### src/rtl/uart_rx.sv
// 8N1 UART receiver: 3-flop input synchronizer, mid-bit sampling, one-cycle
// strobes for a good byte (dout_vld) or a low stop bit (frame_err).
//
// state | meaning
// IDLE  | line idle, counters held at 0, waiting for a falling edge
// START | qualifying the start bit; high at mid-bit means glitch
// DATA  | sampling data bits 1..8 at mid-bit, LSB first
// STOP  | sampling the stop bit, back to IDLE at its midpoint
module uart_rx #(
    parameter int BAUD = 434
) (
    input  logic       clk,
    input  logic       rst_n,
    input  logic       din,
    output logic [7:0] dout,
    output logic       dout_vld,
    output logic       frame_err,
    output logic       busy
);

    localparam logic [12:0] BPS_LAST = 13'(BAUD - 1);
    localparam logic [12:0] BPS_MID  = 13'(BAUD / 2 - 1);

    typedef enum logic [1:0] {
        IDLE  = 2'd0,
        START = 2'd1,
        DATA  = 2'd2,
        STOP  = 2'd3
    } state_t;

    state_t      state;
    state_t      state_nxt;
    logic        din_r0;
    logic        din_r1;
    logic        din_r2;
    logic        fall;
    logic [12:0] cnt_bps;
    logic [3:0]  cnt_bit;
    logic [7:0]  shift_reg;
    logic        sample_pt;
    logic        bps_wrap;
    logic        shift_en;
    logic        load_byte;
    logic        stop_bad;

    always_ff @(posedge clk or negedge rst_n) begin
        if (!rst_n) begin
            din_r0 <= 1'b1;
            din_r1 <= 1'b1;
            din_r2 <= 1'b1;
        end else begin
            din_r0 <= din;
            din_r1 <= din_r0;
            din_r2 <= din_r1;
        end
    end

    assign fall      = din_r2 & ~din_r1;
    assign sample_pt = (cnt_bps == BPS_MID);
    assign bps_wrap  = (cnt_bps == BPS_LAST);
    assign busy      = (state != IDLE);

    always_ff @(posedge clk or negedge rst_n) begin
        if (!rst_n) begin
            state <= IDLE;
        end else begin
            state <= state_nxt;
        end
    end

    always_comb begin
        state_nxt = state;
        shift_en  = 1'b0;
        load_byte = 1'b0;
        stop_bad  = 1'b0;
        case (state)
            IDLE: begin
                if (fall) begin
                    state_nxt = START;
                end
            end
            START: begin
                if (sample_pt && din_r1) begin
                    state_nxt = IDLE;
                end else if (bps_wrap) begin
                    state_nxt = DATA;
                end
            end
            DATA: begin
                if (sample_pt) begin
                    shift_en = 1'b1;
                end
                if (bps_wrap && (cnt_bit == 4'd8)) begin
                    state_nxt = STOP;
                end
            end
            STOP: begin
                // Leave at mid stop bit so a start bit right behind it is caught.
                if (sample_pt) begin
                    state_nxt = IDLE;
                    if (din_r1) begin
                        load_byte = 1'b1;
                    end else begin
                        stop_bad = 1'b1;
                    end
                end
            end
            default: begin
                state_nxt = IDLE;
            end
        endcase
    end

    always_ff @(posedge clk or negedge rst_n) begin
        if (!rst_n) begin
            cnt_bps <= 13'd0;
            cnt_bit <= 4'd0;
        end else if ((state == IDLE) || (state_nxt == IDLE)) begin
            cnt_bps <= 13'd0;
            cnt_bit <= 4'd0;
        end else if (bps_wrap) begin
            cnt_bps <= 13'd0;
            cnt_bit <= cnt_bit + 4'd1;
        end else begin
            cnt_bps <= cnt_bps + 13'd1;
        end
    end

    // Right shift: after eight samples the first data bit sits in bit 0.
    always_ff @(posedge clk or negedge rst_n) begin
        if (!rst_n) begin
            shift_reg <= 8'h00;
        end else if (shift_en) begin
            shift_reg <= {din_r1, shift_reg[7:1]};
        end
    end

    always_ff @(posedge clk or negedge rst_n) begin
        if (!rst_n) begin
            dout      <= 8'h00;
            dout_vld  <= 1'b0;
            frame_err <= 1'b0;
        end else begin
            dout_vld  <= load_byte;
            frame_err <= stop_bad;
            if (load_byte) begin
                dout <= shift_reg;
            end
        end
    end

endmodule

### config.mk
export PLATFORM = ihp-sg13g2
export DESIGN_NAME = uart_rx
export DESIGN_NICKNAME = d
export VERILOG_FILES = /design/src/rtl/uart_rx.sv
export SDC_FILE = /design/constraint.sdc
export NUM_CORES = 1
export LEC_CHECK = 0
export BUFFER_PORTS_ARGS = -buffer_cell sg13g2_buf_2
export CORE_MARGIN = 18
export CORE_UTILIZATION = 58
export CTS_CLUSTER_DIAMETER = 50
export CTS_CLUSTER_SIZE = 8
export DETAILED_ROUTE_END_ITERATION = 8
export GPL_ROUTABILITY_DRIVEN = 0
export GPL_TIMING_DRIVEN = 0
export PLACE_DENSITY_LB_ADDON = 0.3
export SETUP_SLACK_MARGIN = 0.5
export SLEW_MARGIN = 20
export SYNTH_ARGS = -nofsm -noshare
export SYNTH_HDL_FRONTEND = slang
export SYNTH_SLANG_ARGS = --single-unit
### constraint.sdc
create_clock -name clk -period 1.6 [get_ports clk]
set_clock_uncertainty 0.15 [all_clocks]
set_input_delay 0.16 -clock clk [delete_from_list [all_inputs] [get_ports clk]]
set_output_delay 0.16 -clock clk [all_outputs]
set_load 0.01 [all_outputs]
### ihp-sg13g2_excerpts/config.mk
# From ihp-sg13g2/config.mk (excerpt)
# The design's config.mk overrides what is set with ?=.
export DONT_USE_CELLS += \
sg13g2_lgcp_1 \
sg13g2_sighold \
sg13g2_slgcp_1 \
sg13g2_dfrbp_2
export CORE_MARGIN ?= 17.5
export PLACE_DENSITY ?= 0.65
export MIN_ROUTING_LAYER    ?= Metal2
export MAX_ROUTING_LAYER    ?= Metal5
### ihp-sg13g2_excerpts/tech.lef
# From ihp-sg13g2/lef/sg13g2_tech.lef (excerpt)
LAYER Metal2
  TYPE ROUTING ;
  DIRECTION VERTICAL ;
  PITCH 0.48 ;
  WIDTH 0.20 ;
END Metal2
LAYER Metal3
  TYPE ROUTING ;
  DIRECTION HORIZONTAL ;
  PITCH 0.42 ;
  WIDTH 0.20 ;
END Metal3
LAYER Metal4
  TYPE ROUTING ;
  DIRECTION VERTICAL ;
  PITCH 0.48 ;
  WIDTH 0.20 ;
END Metal4
LAYER Metal5
  TYPE ROUTING ;
  DIRECTION HORIZONTAL ;
  PITCH 0.42 ;
  WIDTH 0.20 ;
END Metal5
# From ihp-sg13g2/lef/sg13g2_stdcell.lef (excerpt)
SITE CoreSite
  CLASS CORE ;
  SIZE 0.48 BY 3.78 ;
END CoreSite
### ihp-sg13g2_excerpts/setRC.tcl
# From ihp-sg13g2/setRC.tcl (excerpt)
# Resistance in kohm and capacitance in pF, per um of wire. Final timing uses extracted values instead.
set_layer_rc -layer Metal2 -resistance 2.53519E-03 -capacitance 1.69121E-04
set_layer_rc -layer Metal3 -resistance 1.54329E-03 -capacitance 1.82832E-04
set_layer_rc -layer Metal4 -resistance 6.31424E-04 -capacitance 1.66454E-04
set_layer_rc -layer Metal5 -resistance 6.84051E-04 -capacitance 8.57431E-05
set_wire_rc -signal -resistance 2.07259E-03 -capacitance 1.73072E-04
set_wire_rc -clock -resistance 2.48603E-03 -capacitance 1.44812E-04
### ihp-sg13g2_excerpts/cells.lib
/* Excerpt of the cell library that the flow read, with its values unchanged. It holds, for a
   selection of cell families, the type with the most instances after synthesis of run 1. Some cells
   of the worst setup path after synthesis of run 1 are included. Some of that path's arcs have
   their delay table, with only the index points near the path's slews and loads. Where several
   tables fit an arc's edges, the slowest sets its delay; tables that set no delay on this path are
   left out. Other cells, attributes and tables are omitted. */
/* ihp-sg13g2/lib/sg13g2_stdcell_typ_1p20V_25C.lib */
library (sg13g2_stdcell_typ_1p20V_25C) {
  delay_model : table_lookup;
  capacitive_load_unit (1,pf);
  leakage_power_unit : "1pW";
  time_unit : "1ns";
  voltage_unit : "1V";
  input_threshold_pct_fall : 50;
  input_threshold_pct_rise : 50;
  nom_temperature : 25;
  nom_voltage : 1.2;
  output_threshold_pct_fall : 50;
  output_threshold_pct_rise : 50;
  slew_lower_threshold_pct_fall : 20;
  slew_lower_threshold_pct_rise : 20;
  slew_upper_threshold_pct_fall : 80;
  slew_upper_threshold_pct_rise : 80;
  operating_conditions (sg13g2_stdcell_typ_1p20V_25C) {
    process : 1;
    temperature : 25;
    voltage : 1.2;
  }
  lu_table_template (TIMING_DELAY_7x7ds1) {
    variable_1 : input_net_transition;
    variable_2 : total_output_net_capacitance;
  }
  cell (sg13g2_buf_4) {
    area : 14.5152;
    pin (X) {
      direction : "output";
      function : "A";
      timing () {
        related_pin : "A";
        timing_sense : positive_unate;
        timing_type : combinational;
        cell_fall (TIMING_DELAY_7x7ds1) {
          index_1 ("0.0186, 0.0966");
          index_2 ("0.001, 0.0936, 0.156");
          values ( \
            "0.0624446, 0.126646, 0.162059", \
            "0.0998451, 0.165055, 0.200625" \
          );
        }
      }
    }
    pin (A) {
      direction : "input";
      capacitance : 0.00370215;
      rise_capacitance : 0.0038592;
      fall_capacitance : 0.00354511;
    }
  }
  cell (sg13g2_dfrbpq_1) {
    area : 48.9888;
    cell_leakage_power : 510.516;
    pin (Q) {
      direction : "output";
      function : "IQ";
      timing () {
        related_pin : "CLK";
        timing_sense : non_unate;
        timing_type : rising_edge;
        cell_rise (TIMING_DELAY_7x7ds1) {
          index_1 ("0.0186, 0.0966");
          index_2 ("0.001, 0.0234");
          values ( \
            "0.156312, 0.221556", \
            "0.193883, 0.259702" \
          );
        }
      }
    }
    pin (CLK) {
      direction : "input";
      capacitance : 0.00276968;
      rise_capacitance : 0.00296935;
      fall_capacitance : 0.00253673;
    }
    pin (D) {
      direction : "input";
      capacitance : 0.00141962;
      rise_capacitance : 0.00140953;
      fall_capacitance : 0.00142972;
    }
    pin (RESET_B) {
      direction : "input";
      capacitance : 0.00508666;
      rise_capacitance : 0.00509659;
      fall_capacitance : 0.00507838;
    }
    ff (IQ,IQN) {
      clear : "RESET_B'";
      clocked_on : "CLK";
      next_state : "D";
    }
  }
  cell (sg13g2_mux2_1) {
    area : 18.144;
    cell_leakage_power : 246.339;
    pin (X) {
      direction : "output";
      function : "(!S*A0)+(S*A1)";
      timing () {
        related_pin : "S";
        timing_sense : negative_unate;
        timing_type : combinational;
        when : "(A0 * !A1)";
        cell_fall (TIMING_DELAY_7x7ds1) {
          index_1 ("0.3294, 0.6408");
          index_2 ("0.001, 0.0234");
          values ( \
            "0.223782, 0.289763", \
            "0.268417, 0.334422" \
          );
        }
      }
    }
    pin (A0) {
      direction : "input";
      capacitance : 0.00278055;
      rise_capacitance : 0.00282301;
      fall_capacitance : 0.00273808;
    }
    pin (A1) {
      direction : "input";
      capacitance : 0.00288461;
      rise_capacitance : 0.0029269;
      fall_capacitance : 0.00284232;
    }
    pin (S) {
      direction : "input";
      capacitance : 0.00505031;
      rise_capacitance : 0.00509659;
      fall_capacitance : 0.00500403;
    }
  }
  cell (sg13g2_nand3_1) {
    area : 9.072;
    pin (Y) {
      direction : "output";
      function : "!(A*B*C)";
      timing () {
        related_pin : "B";
        timing_sense : negative_unate;
        timing_type : combinational;
        cell_fall (TIMING_DELAY_7x7ds1) {
          index_1 ("0.0186, 0.0966");
          index_2 ("0.001, 0.0234");
          values ( \
            "0.0533148, 0.188643", \
            "0.0793009, 0.223065" \
          );
        }
      }
    }
    pin (A) {
      direction : "input";
      capacitance : 0.00287977;
      rise_capacitance : 0.00291574;
      fall_capacitance : 0.0028438;
    }
    pin (B) {
      direction : "input";
      capacitance : 0.00300949;
      rise_capacitance : 0.00311491;
      fall_capacitance : 0.00290407;
    }
    pin (C) {
      direction : "input";
      capacitance : 0.00297917;
      rise_capacitance : 0.00310025;
      fall_capacitance : 0.00285809;
    }
  }
  cell (sg13g2_nor2_1) {
    area : 7.2576;
    cell_leakage_power : 82.9235;
    pin (Y) {
      direction : "output";
      function : "!(A+B)";
    }
    pin (A) {
      direction : "input";
      capacitance : 0.00304068;
      rise_capacitance : 0.00301218;
      fall_capacitance : 0.00306918;
    }
    pin (B) {
      direction : "input";
      capacitance : 0.00291906;
      rise_capacitance : 0.00299277;
      fall_capacitance : 0.00284534;
    }
  }
  cell (sg13g2_nor2b_2) {
    area : 12.7008;
    pin (Y) {
      direction : "output";
      function : "!(A+!B_N)";
      timing () {
        related_pin : "B_N";
        timing_sense : positive_unate;
        timing_type : combinational;
        cell_rise (TIMING_DELAY_7x7ds1) {
          index_1 ("0.0186, 0.0966");
          index_2 ("0.001, 0.0468");
          values ( \
            "0.0785573, 0.213982", \
            "0.116584, 0.252127" \
          );
        }
      }
    }
    pin (A) {
      direction : "input";
      capacitance : 0.00567165;
      rise_capacitance : 0.00582798;
      fall_capacitance : 0.00551533;
    }
    pin (B_N) {
      direction : "input";
      capacitance : 0.00268047;
      rise_capacitance : 0.00272502;
      fall_capacitance : 0.00263592;
    }
  }
  cell (sg13g2_nor4_2) {
    area : 21.7728;
    pin (Y) {
      direction : "output";
      function : "!(A+B+C+D)";
      timing () {
        related_pin : "C";
        timing_sense : negative_unate;
        timing_type : combinational;
        cell_rise (TIMING_DELAY_7x7ds1) {
          index_1 ("0.0186, 0.0966, 0.174");
          index_2 ("0.001, 0.0468");
          values ( \
            "0.0914896, 0.366506", \
            "0.115165, 0.392629", \
            "0.13108, 0.416917" \
          );
        }
      }
    }
    pin (A) {
      direction : "input";
      capacitance : 0.00575888;
      rise_capacitance : 0.00569235;
      fall_capacitance : 0.0058254;
    }
    pin (B) {
      direction : "input";
      capacitance : 0.00571716;
      rise_capacitance : 0.00569981;
      fall_capacitance : 0.0057345;
    }
    pin (C) {
      direction : "input";
      capacitance : 0.00567206;
      rise_capacitance : 0.00570015;
      fall_capacitance : 0.00564397;
    }
    pin (D) {
      direction : "input";
      capacitance : 0.00553397;
      rise_capacitance : 0.00571868;
      fall_capacitance : 0.00534926;
    }
  }
}
Word level (Yosys, flattened, before mapping)

Cells that the tools add are included.

Add/subtract/negate cells: 2
Eq/ne operators: 6
Multiplexer cells: 18
Bitwise operators: 2
Reductions and logical operators: 7

Operators with widths:

| kind                  | number |
|---|---|
| $mux 13               | 2 |
| $add 13x1->13 const B | 1 |
| $eq 13x8->1 const B   | 1 |
| $eq 13x9->1 const B   | 1 |
| $mux 2                | 5 |
| $mux 1                | 8 |
| $mux 4                | 2 |
| $pmux 2 s4            | 1 |
| $add 4x1->4 const B   | 1 |
| $eq 2x2->1 const B    | 2 |
| $eq 4x4->1 const B    | 1 |
| $logic_not 2->1       | 2 |
| $reduce_bool 2->1     | 2 |
| $eq 2x1->1 const B    | 1 |
| $logic_and 1x1->1     | 2 |
| $and 1x1->1           | 1 |
| $logic_or 1x1->1      | 1 |
| $not 1->1             | 1 |

Register bits after elaboration: 40
Input bits: 3
Output and inout bits: 11

Logic depth before layout (Yosys ltp)

Gate-level depths: netlist of run 1.

Depth after elaboration: 7
Mapped depth: 7

Worst setup path after synthesis of run 1

Ideal clock, no wire load.

Path type: reg-to-reg
Start: register cnt_bps[4]
End: register shift_reg[0]
Setup time: 0.122 ns
Data arrival time: 1.061 ns
Data required time: 1.328 ns
Slack: 0.267 ns
Cell stages (with the launch flop): 6
Buffers on the path: 1
Clock period less this slack: 1.333 ns
Path through: dfrbpq_1 > nor2b_2 > nand3_1 > buf_4 > nor4_2 > mux2_1

Cells in the longest elaborated chain, start to end: 3

RTL lines:

| what                     | RTL line | RTL |
|---|---|---|
| start: declaration       | 37       | `logic [12:0] cnt_bps;` |
| start signal: assignment | 125      | `cnt_bps <= cnt_bps + 13'd1;` |
| $eq 13x8->1              | 59       | `assign sample_pt = (cnt_bps == BPS_MID);` |
| $mux 1                   | 90       | `if (sample_pt) begin` |
| $mux 1                   | 76       | `case (state)` |
| end signal: assignment   | 134      | `shift_reg <= {din_r1, shift_reg[7:1]};` |
| end: declaration         | 39       | `logic [7:0] shift_reg;` |

Every way passes these cells.
A chain may end at the register's enable or synchronous reset.

Worst setup path in the final report of run 1

Start: register cnt_bps[2]
End: register cnt_bit[2]

Cells in the longest elaborated chain, start to end: 7
Elaborated cells between the ends (all ways): 13
Classes of those cells: eq/ne (2); mux (6); reduce/logical (5)

RTL lines:

| what                                        | RTL line | RTL |
|---|---|---|
| $eq 13x9->1 or $eq 13x8->1 (tied branches)  | 60, 59   |  |
| $mux 2 (tied with other cells)              | 85       | `end else if (bps_wrap) begin` |
| $mux 2 (on tied branches)                   | 83, 93   |  |
| $pmux 2 s4                                  | 76       |  |
| $logic_not 2->1                             | 118      | `end else if ((state == IDLE) \|\| (state_nxt == IDLE)) begin` |
| $logic_or 1x1->1                            | 118      |  |
| $mux 4 or $reduce_bool 2->1 (tied branches) | --       |  |
| end signal: assignment                      | 123      | `cnt_bit <= cnt_bit + 4'd1;` |
| end: declaration                            | 38       | `logic [3:0] cnt_bit;` |

Several ways; a longest one is shown, not always the timed one.

The excerpt's cells in the synthesized netlist of run 1

Cells by type:

| cell type        | number | area of all instances (um2) |
|---|---|---|
| dfrbpq_1         | 40     | 1959.6 |
| nor2_1           | 17     | 123.4 |
| mux2_1           | 15     | 272.2 |
| nand3_1          | 8      | 72.6 |
| nor4_2           | 1      | 21.8 |
| buf_4            | 1      | 14.5 |
| nor2b_2          | 1      | 12.7 |
| other types (17) | 73     | 762.0 |
| total            | 156    | 3238.7 |

Cell delays on the worst setup path before layout of run 1

Ideal clock, no wire load.

Path type: reg-to-reg
Launch clock arrival: 0.0000 ns

Arcs:

| cell type | pins   | edge in and out | input transition (ns) | output load (pF) | arc delay (ns) | output arrival (ns) |
|---|---|---|---|---|---|---|
| dfrbpq_1  | CLK->Q | rise->rise      | 0.0000                | 0.0138           | 0.1847         | 0.1847 |
| nor2b_2   | B_N->Y | rise->rise      | 0.0664                | 0.0060           | 0.1167         | 0.3014 |
| nand3_1   | B->Y   | rise->fall      | 0.0503                | 0.0036           | 0.0796         | 0.3810 |
| buf_4     | A->X   | fall->fall      | 0.0641                | 0.0265           | 0.1021         | 0.4832 |
| nor4_2    | C->Y   | fall->rise      | 0.0363                | 0.0418           | 0.3421         | 0.8253 |
| mux2_1    | S->X   | rise->fall      | 0.4033                | 0.0014           | 0.2356         | 1.0609 |

Data arrival time: 1.0609 ns
Data required time: 1.3278 ns
Slack: 0.2669 ns

==> results of run 1 <==
-- placed cells by master, fill, tap and decap left out, types with 6 or more instances in the layout --
cell type  synthesis  final
xnor2_1           10     10
inv_1              8      6
mux2_1            15     15
dfrbpq_2           0     12
buf_1              0     39
buf_4              1     10
dfrbpq_1          40     28
nand2_1            9      8
nor2_2             0     15
buf_2              3     22
nand3_1            8      8
-- repair_timing --
action / 4_1_cts / 5_1_grt
hold endpoints to repair: 1 / 0
gates resized for setup: 26 / 19
cloned: 0 / 0
pin swaps: 13 / 12
setup endpoints to repair: 35 / 38
hold buffers: 1 / 0
setup buffers: 23 / 13
-- cell families (layout without fill, tap and decap cells) --
logic type,after synthesis,count (layout),share of synthesized area (%)
AO/OA/AOI/OAI,7,7,2.52
XOR/XNOR,15,15,6.72
buffers and inverters,12,88,2.63
flip-flops,40,40,60.5
multiplexers,15,15,8.40
AND/OR/NAND/NOR,67,67,19.2
-- stage by stage --
step	power, mW	util, %
after CTS	2.32	76.7
final	2.40	79.8
after detailed placement	1.77	66.7
after global routing	2.48	79.8
after global placement	1.76	65.3
after floorplan	1.71	-
-- layer usage --
| metal | GRT usage [%] | share of wire, % |
|---|---|---|
| Metal5 | 0 | 0.54 |
| Metal3 | 9.86 | 39 |
| Metal4 | 0.236 | 7.4 |
| Metal2 | 17.4 | 53 |
-- critical path: stages (launching register included) --
cell,delay [ps]
dfrbpq_2,200
nor3_2,110
nand3_1,100
buf_4,110
buf_1,110
nor4_1,280
xnor2_1,170
nor2_2,60
-- cell type report --
type	count	area, um^2
Sequential cell	40	1980
Multi-Input combinational cell	104	1340
Fill cell	170	1080
Timing Repair Buffer	60	610
Clock buffer	16	181
Buffer	4	107
Inverter	8	47.2
-- where the power goes --
part | total [mW] | switching, mW | internal [mW]
clock | 0.488 | 0.232 | 0.255
combinational | 0.381 | 0.190 | 0.191
sequential | 1.53 | 0.0533 | 1.48
-- worst max-delay path by stage --
stage,depth (start not counted),slack [ps],end
after floorplan,5,310,shift_reg[0]
after global placement,4,140,shift_reg[6]
after detailed placement,8,80,cnt_bit[1]
after CTS,6,310,dout[7]
after global routing,7,160,cnt_bit[2]
final,7,190,cnt_bit[2]
==> results.cfg, run 1 <==
[finish]
drive_above_1_share_pct = 37.9
final_net_count = 230
largest_register_ffs = 13
instances_no_fill = 232
area_growth_pct = 31.7
antenna_cells_inserted = 0
stdcell_area_um2 = 4260

[logic_synthesis]
yosys.area.top_type_share_pct = 60.5
yosysSeqAreaShare_pct = 60.5
ys.flop_type = dfrbpq_1
ys_ff_latch = 40
yosysTopAreaCell = dfrbpq_1
ys_warn_count = 1
synth_area_leaders = dfrbpq_1 (61%), mux2_1 (8.4%), xnor2_1 (4.5%)
netlist_top_cells_count = dfrbpq_1 (40), nor2_1 (17), mux2_1 (15), xnor2_1 (10), nand2_1 (9)
syn_nets = 159
yosysMostFrequentCell = dfrbpq_1
synth_cell_types = 24
avgSynthCellArea_um2 = 20.8
netlist_instances = 156
syn-cell-area_um2 = 3240

[critical_path]
endpoint_kind = register
crit_path_start = cnt_bps[2]
crit_path_start_kind = register
rrSetupSlack_ps = 190
critPathMaxFanout = 6
timing.rr.start = cnt_bps[2]
r2r_cells = 7
r2r_end = cnt_bit[2]
critical_path_required_ps = 1560
path_class = reg2reg
crit_arrival_ps = 1370

[placement]
port_buffers = 13
place_ws_ps = 80.4
postPlaceCellArea_um2 = 3560
placedCellCount = 179
hpwl_mm = 3.45

[floorplanning]
die_w_um = 111
row_count = 19
start_util_pct = 60.6
design.core.area_um2 = 5340
ios = 14
taps = 0
die_h_um = 111
die-area_um2 = 12300

[clocking]
h-tree-depth = 3
cts_root_buffer = buf_4
clk_latency_ps = 220
clkTransAtPathRegs_ps = 40
cts.path.max_buffers = 2
cts_tree = built
cts_buffers = 9
clkSinkCount = 40

[grt]
grt.overflow.total = 0
grt_max_degree = 9
grt_pass1_vias = 1384
antenna_found_initial = 0
grt_first_pass_wirelength_mm = 8.88
grt_util_all_layers_pct = 6.61

[detailed_routing]
totalWireLength_mm = 6.27
postRouteAntennaNets = 0
wl_metal3_mm = 2.45
drt-metal2-wl_mm = 3.33
avgRoutedWirePerCell_um = 27.0
wl_metal4_um = 466
vias = 1474
drc = 0
drtIter0Drc = 115
vias_per_cell = 6.35
firstDrtPassIters = 4

[sta]
max-slew-margin-rel_pct = 88.7
worstMarginPinSlew_ps = 284
maxSlewViolCount = 0
drv_fanout = 0
fin_crit_sh_pct = 87.9
rsz0062_at_grt = true
clock.fmax_ghz = 0.711
whs_ps = 51.2
layout_min_cycle_time_ps = 1410
finalSetupViolations = 0
setup_ws_ps = 194
fin_tns_setup_ps = 0
finalHoldViolCount = 0

[hold_path]
min_to = din_r1
hold_path.class = reg2reg
min-delay-start = din_r0
min_path_cells = 0

[flow_run]
cap_violations = 0

[pwr]
p_leak_nw = 106
powerDensity_nw_per_um2 = 563
ir_drop_mv = 6.01

[status]
status = finished clean
No activity file was read; power rests on OpenSTA's default activity.
==> run 2, diff against run 1 <==
--- a/config.mk
+++ b/config.mk
@@ -13,6 +13,7 @@
 export DETAILED_ROUTE_END_ITERATION = 8
 export GPL_ROUTABILITY_DRIVEN = 0
 export GPL_TIMING_DRIVEN = 0
+export MAX_ROUTING_LAYER = Metal4
 export PLACE_DENSITY_LB_ADDON = 0.3
 export SETUP_SLACK_MARGIN = 0.5
 export SLEW_MARGIN = 20
==> run 2 against run 1 <==
Net effect:
- global-route usage increased by 2.6 points
- die area stayed put
- largest cell class unchanged
- cell count fell by 0.86%
- register-to-register slack hardly changed
- sequential cell count did not move
- count of clock-buffer cells in the layout unchanged
- setup slack better by 15 ps
==> results.cfg, run 2 (synthesis results as in run 1) <==
[critical_path]
r2r_cells = 7
endpoint_kind = register
path_class = reg2reg
cp_num_buf_inv = 2
slowest_delay_ps = 290
critPathMaxFanout = 6
rrSetupSlack_ps = 210
crit_path_start_kind = register
critical_path.cell_chain = nor2_2, nand3_1, buf_4, buf_1, nor4_1, xnor2_1, nor2_2
cp_common_cell = nor2_2
slowest_stage = nor4_1
critPathTopFamily = simple AND/OR/NAND/NOR gates
r2r_end = cnt_bit[2]
timing.rr.start = cnt_bps[11]
crit_arrival_ps = 1350
critical_path_required_ps = 1560

[floorplanning]
taps = 0
die-area_um2 = 12300
row_count = 19
die_h_um = 111
start_util_pct = 60.6
design.core.area_um2 = 5340
ios = 14
die_w_um = 111

[pwr]
clkPwrFrac_pct = 20.1
power_switching_uw = 467
p_seq_share_pct = 63.8
finalPower_mw = 2.40
internal_power_mw = 1.93
p_leak_nw = 106
combPwrFrac_pct = 16.1
ir_drop_mv = 5.81
powerDensity_nw_per_um2 = 563
switching_share_pct = 19.4

[sta]
drv_fanout = 0
setup_ws_ps = 209
max-slew-margin-rel_pct = 88.3
clock.fmax_ghz = 0.719
fin_tns_setup_ps = 0
rsz0062_at_grt = true
finalSetupViolations = 0
fin_crit_sh_pct = 86.9
finalHoldViolCount = 0
whs_ps = 45.0
maxSlewViolCount = 0
worstMarginPinSlew_ps = 293
layout_min_cycle_time_ps = 1390

[grt]
grt.overflow.total = 0
grt_pass1_vias = 1396
antenna_found_initial = 0
grt_max_degree = 9
grt_util_all_layers_pct = 9.21
grt_first_pass_wirelength_mm = 8.87

[finish]
area_growth_pct = 31.7
layout_commonest_cell = buf_1
antenna_cells_inserted = 0
largest_register_ffs = 13
layout_common_cells = buf_1 (36), dfrbpq_1 (28), buf_2 (22)
final_net_count = 228
stdcell_area_um2 = 4270
ff_latch_area_um2 = 1980
drive_above_1_share_pct = 38.7
multi_input_comb_area_um2 = 1340
num-fill-cells = 174

[clocking]
cts_buffers = 9
clk_latency_ps = 220
cts_root_buffer = buf_4
cts.path.max_buffers = 2
cts_tree = built
h-tree-depth = 3
clkSinkCount = 40
clkTransAtPathRegs_ps = 40

[detailed_routing]
totalWireLength_mm = 6.25
vias = 1444
vias_per_cell = 6.28
postRouteAntennaNets = 0
drc = 0
drtIter0Drc = 92
avgRoutedWirePerCell_um = 27.2
firstDrtPassIters = 4

[hold_path]
min_path_cells = 0
min-delay-start = din_r0
min_to = din_r1
hold_path.class = reg2reg

[placement]
postPlaceCellArea_um2 = 3560
port_buffers = 13
hpwl_mm = 3.45
place_ws_ps = 80.4

[status]
status = finished clean

[flow_run]
cap_violations = 0
[run 2: per-layer routing]
metal   GRT usage [%]  vias to the layer above  routed length, um
Metal1              -                      714                  -
Metal2           16.6                      680               3450
Metal3           10.4                       50               2530
Metal4          0.236                        0                271
Metal5              -                        -                  0
[run 2: area by class of cell]
class                   instances  area share [%]
flip-flops and latches         40            46.4
multi-input cells             104            31.3
repair buffers                 58            14.3
clock buffers                  16            4.25
plain buffers                   4            2.51
inverters                       8            1.11
[run 2: worst register-to-register path: cells and delay by family, from the launching register on]
family | cells | stage delay [ps]
AND/OR/NAND/NOR | 4 | 540
flip-flops | 1 | 220
XOR/XNOR | 1 | 170
buffers and inverters | 2 | 210
[run 2: worst max-delay path by stage]
stage,start,to,slack (ps),cells past startpoint
after floorplan,cnt_bps[2],shift_reg[0],310,5
after global placement,cnt_bps[7],shift_reg[6],140,4
after detailed placement,cnt_bps[7],cnt_bit[1],80,8
after CTS,cnt_bps[3],dout[7],310,6
after global routing,cnt_bps[11],cnt_bit[2],160,7
final,cnt_bps[11],cnt_bit[2],210,7
[run 2: repair_timing]
item,4_1_cts,5_1_grt
pin swaps,13,11
resized for setup,26,21
setup buffers,23,11
hold buffers,1,0
endpoints found under the setup margin,35,38
endpoints found under the hold margin,1,0
[run 2: stage by stage]
step | cells | util, %
3_5_place_dp | 179 | 66.7
3_3_place_gp | 169 | 65.3
4_1_cts | 219 | 76.7
6_report | 230 | 79.8
5_1_grt | 230 | 79.8
2_1_floorplan | 156 | -
[run 2: power by group through the flow]
stage | combinational (mW) | clock [mW] | sequential, mW
6_report | 0.386 | 0.484 | 1.53
3_3_place_gp | 0.200 | 0 | 1.56
4_1_cts | 0.311 | 0.492 | 1.52
2_1_floorplan | 0.171 | 0 | 1.54
5_1_grt | 0.415 | 0.537 | 1.53
3_5_place_dp | 0.210 | 0 | 1.56
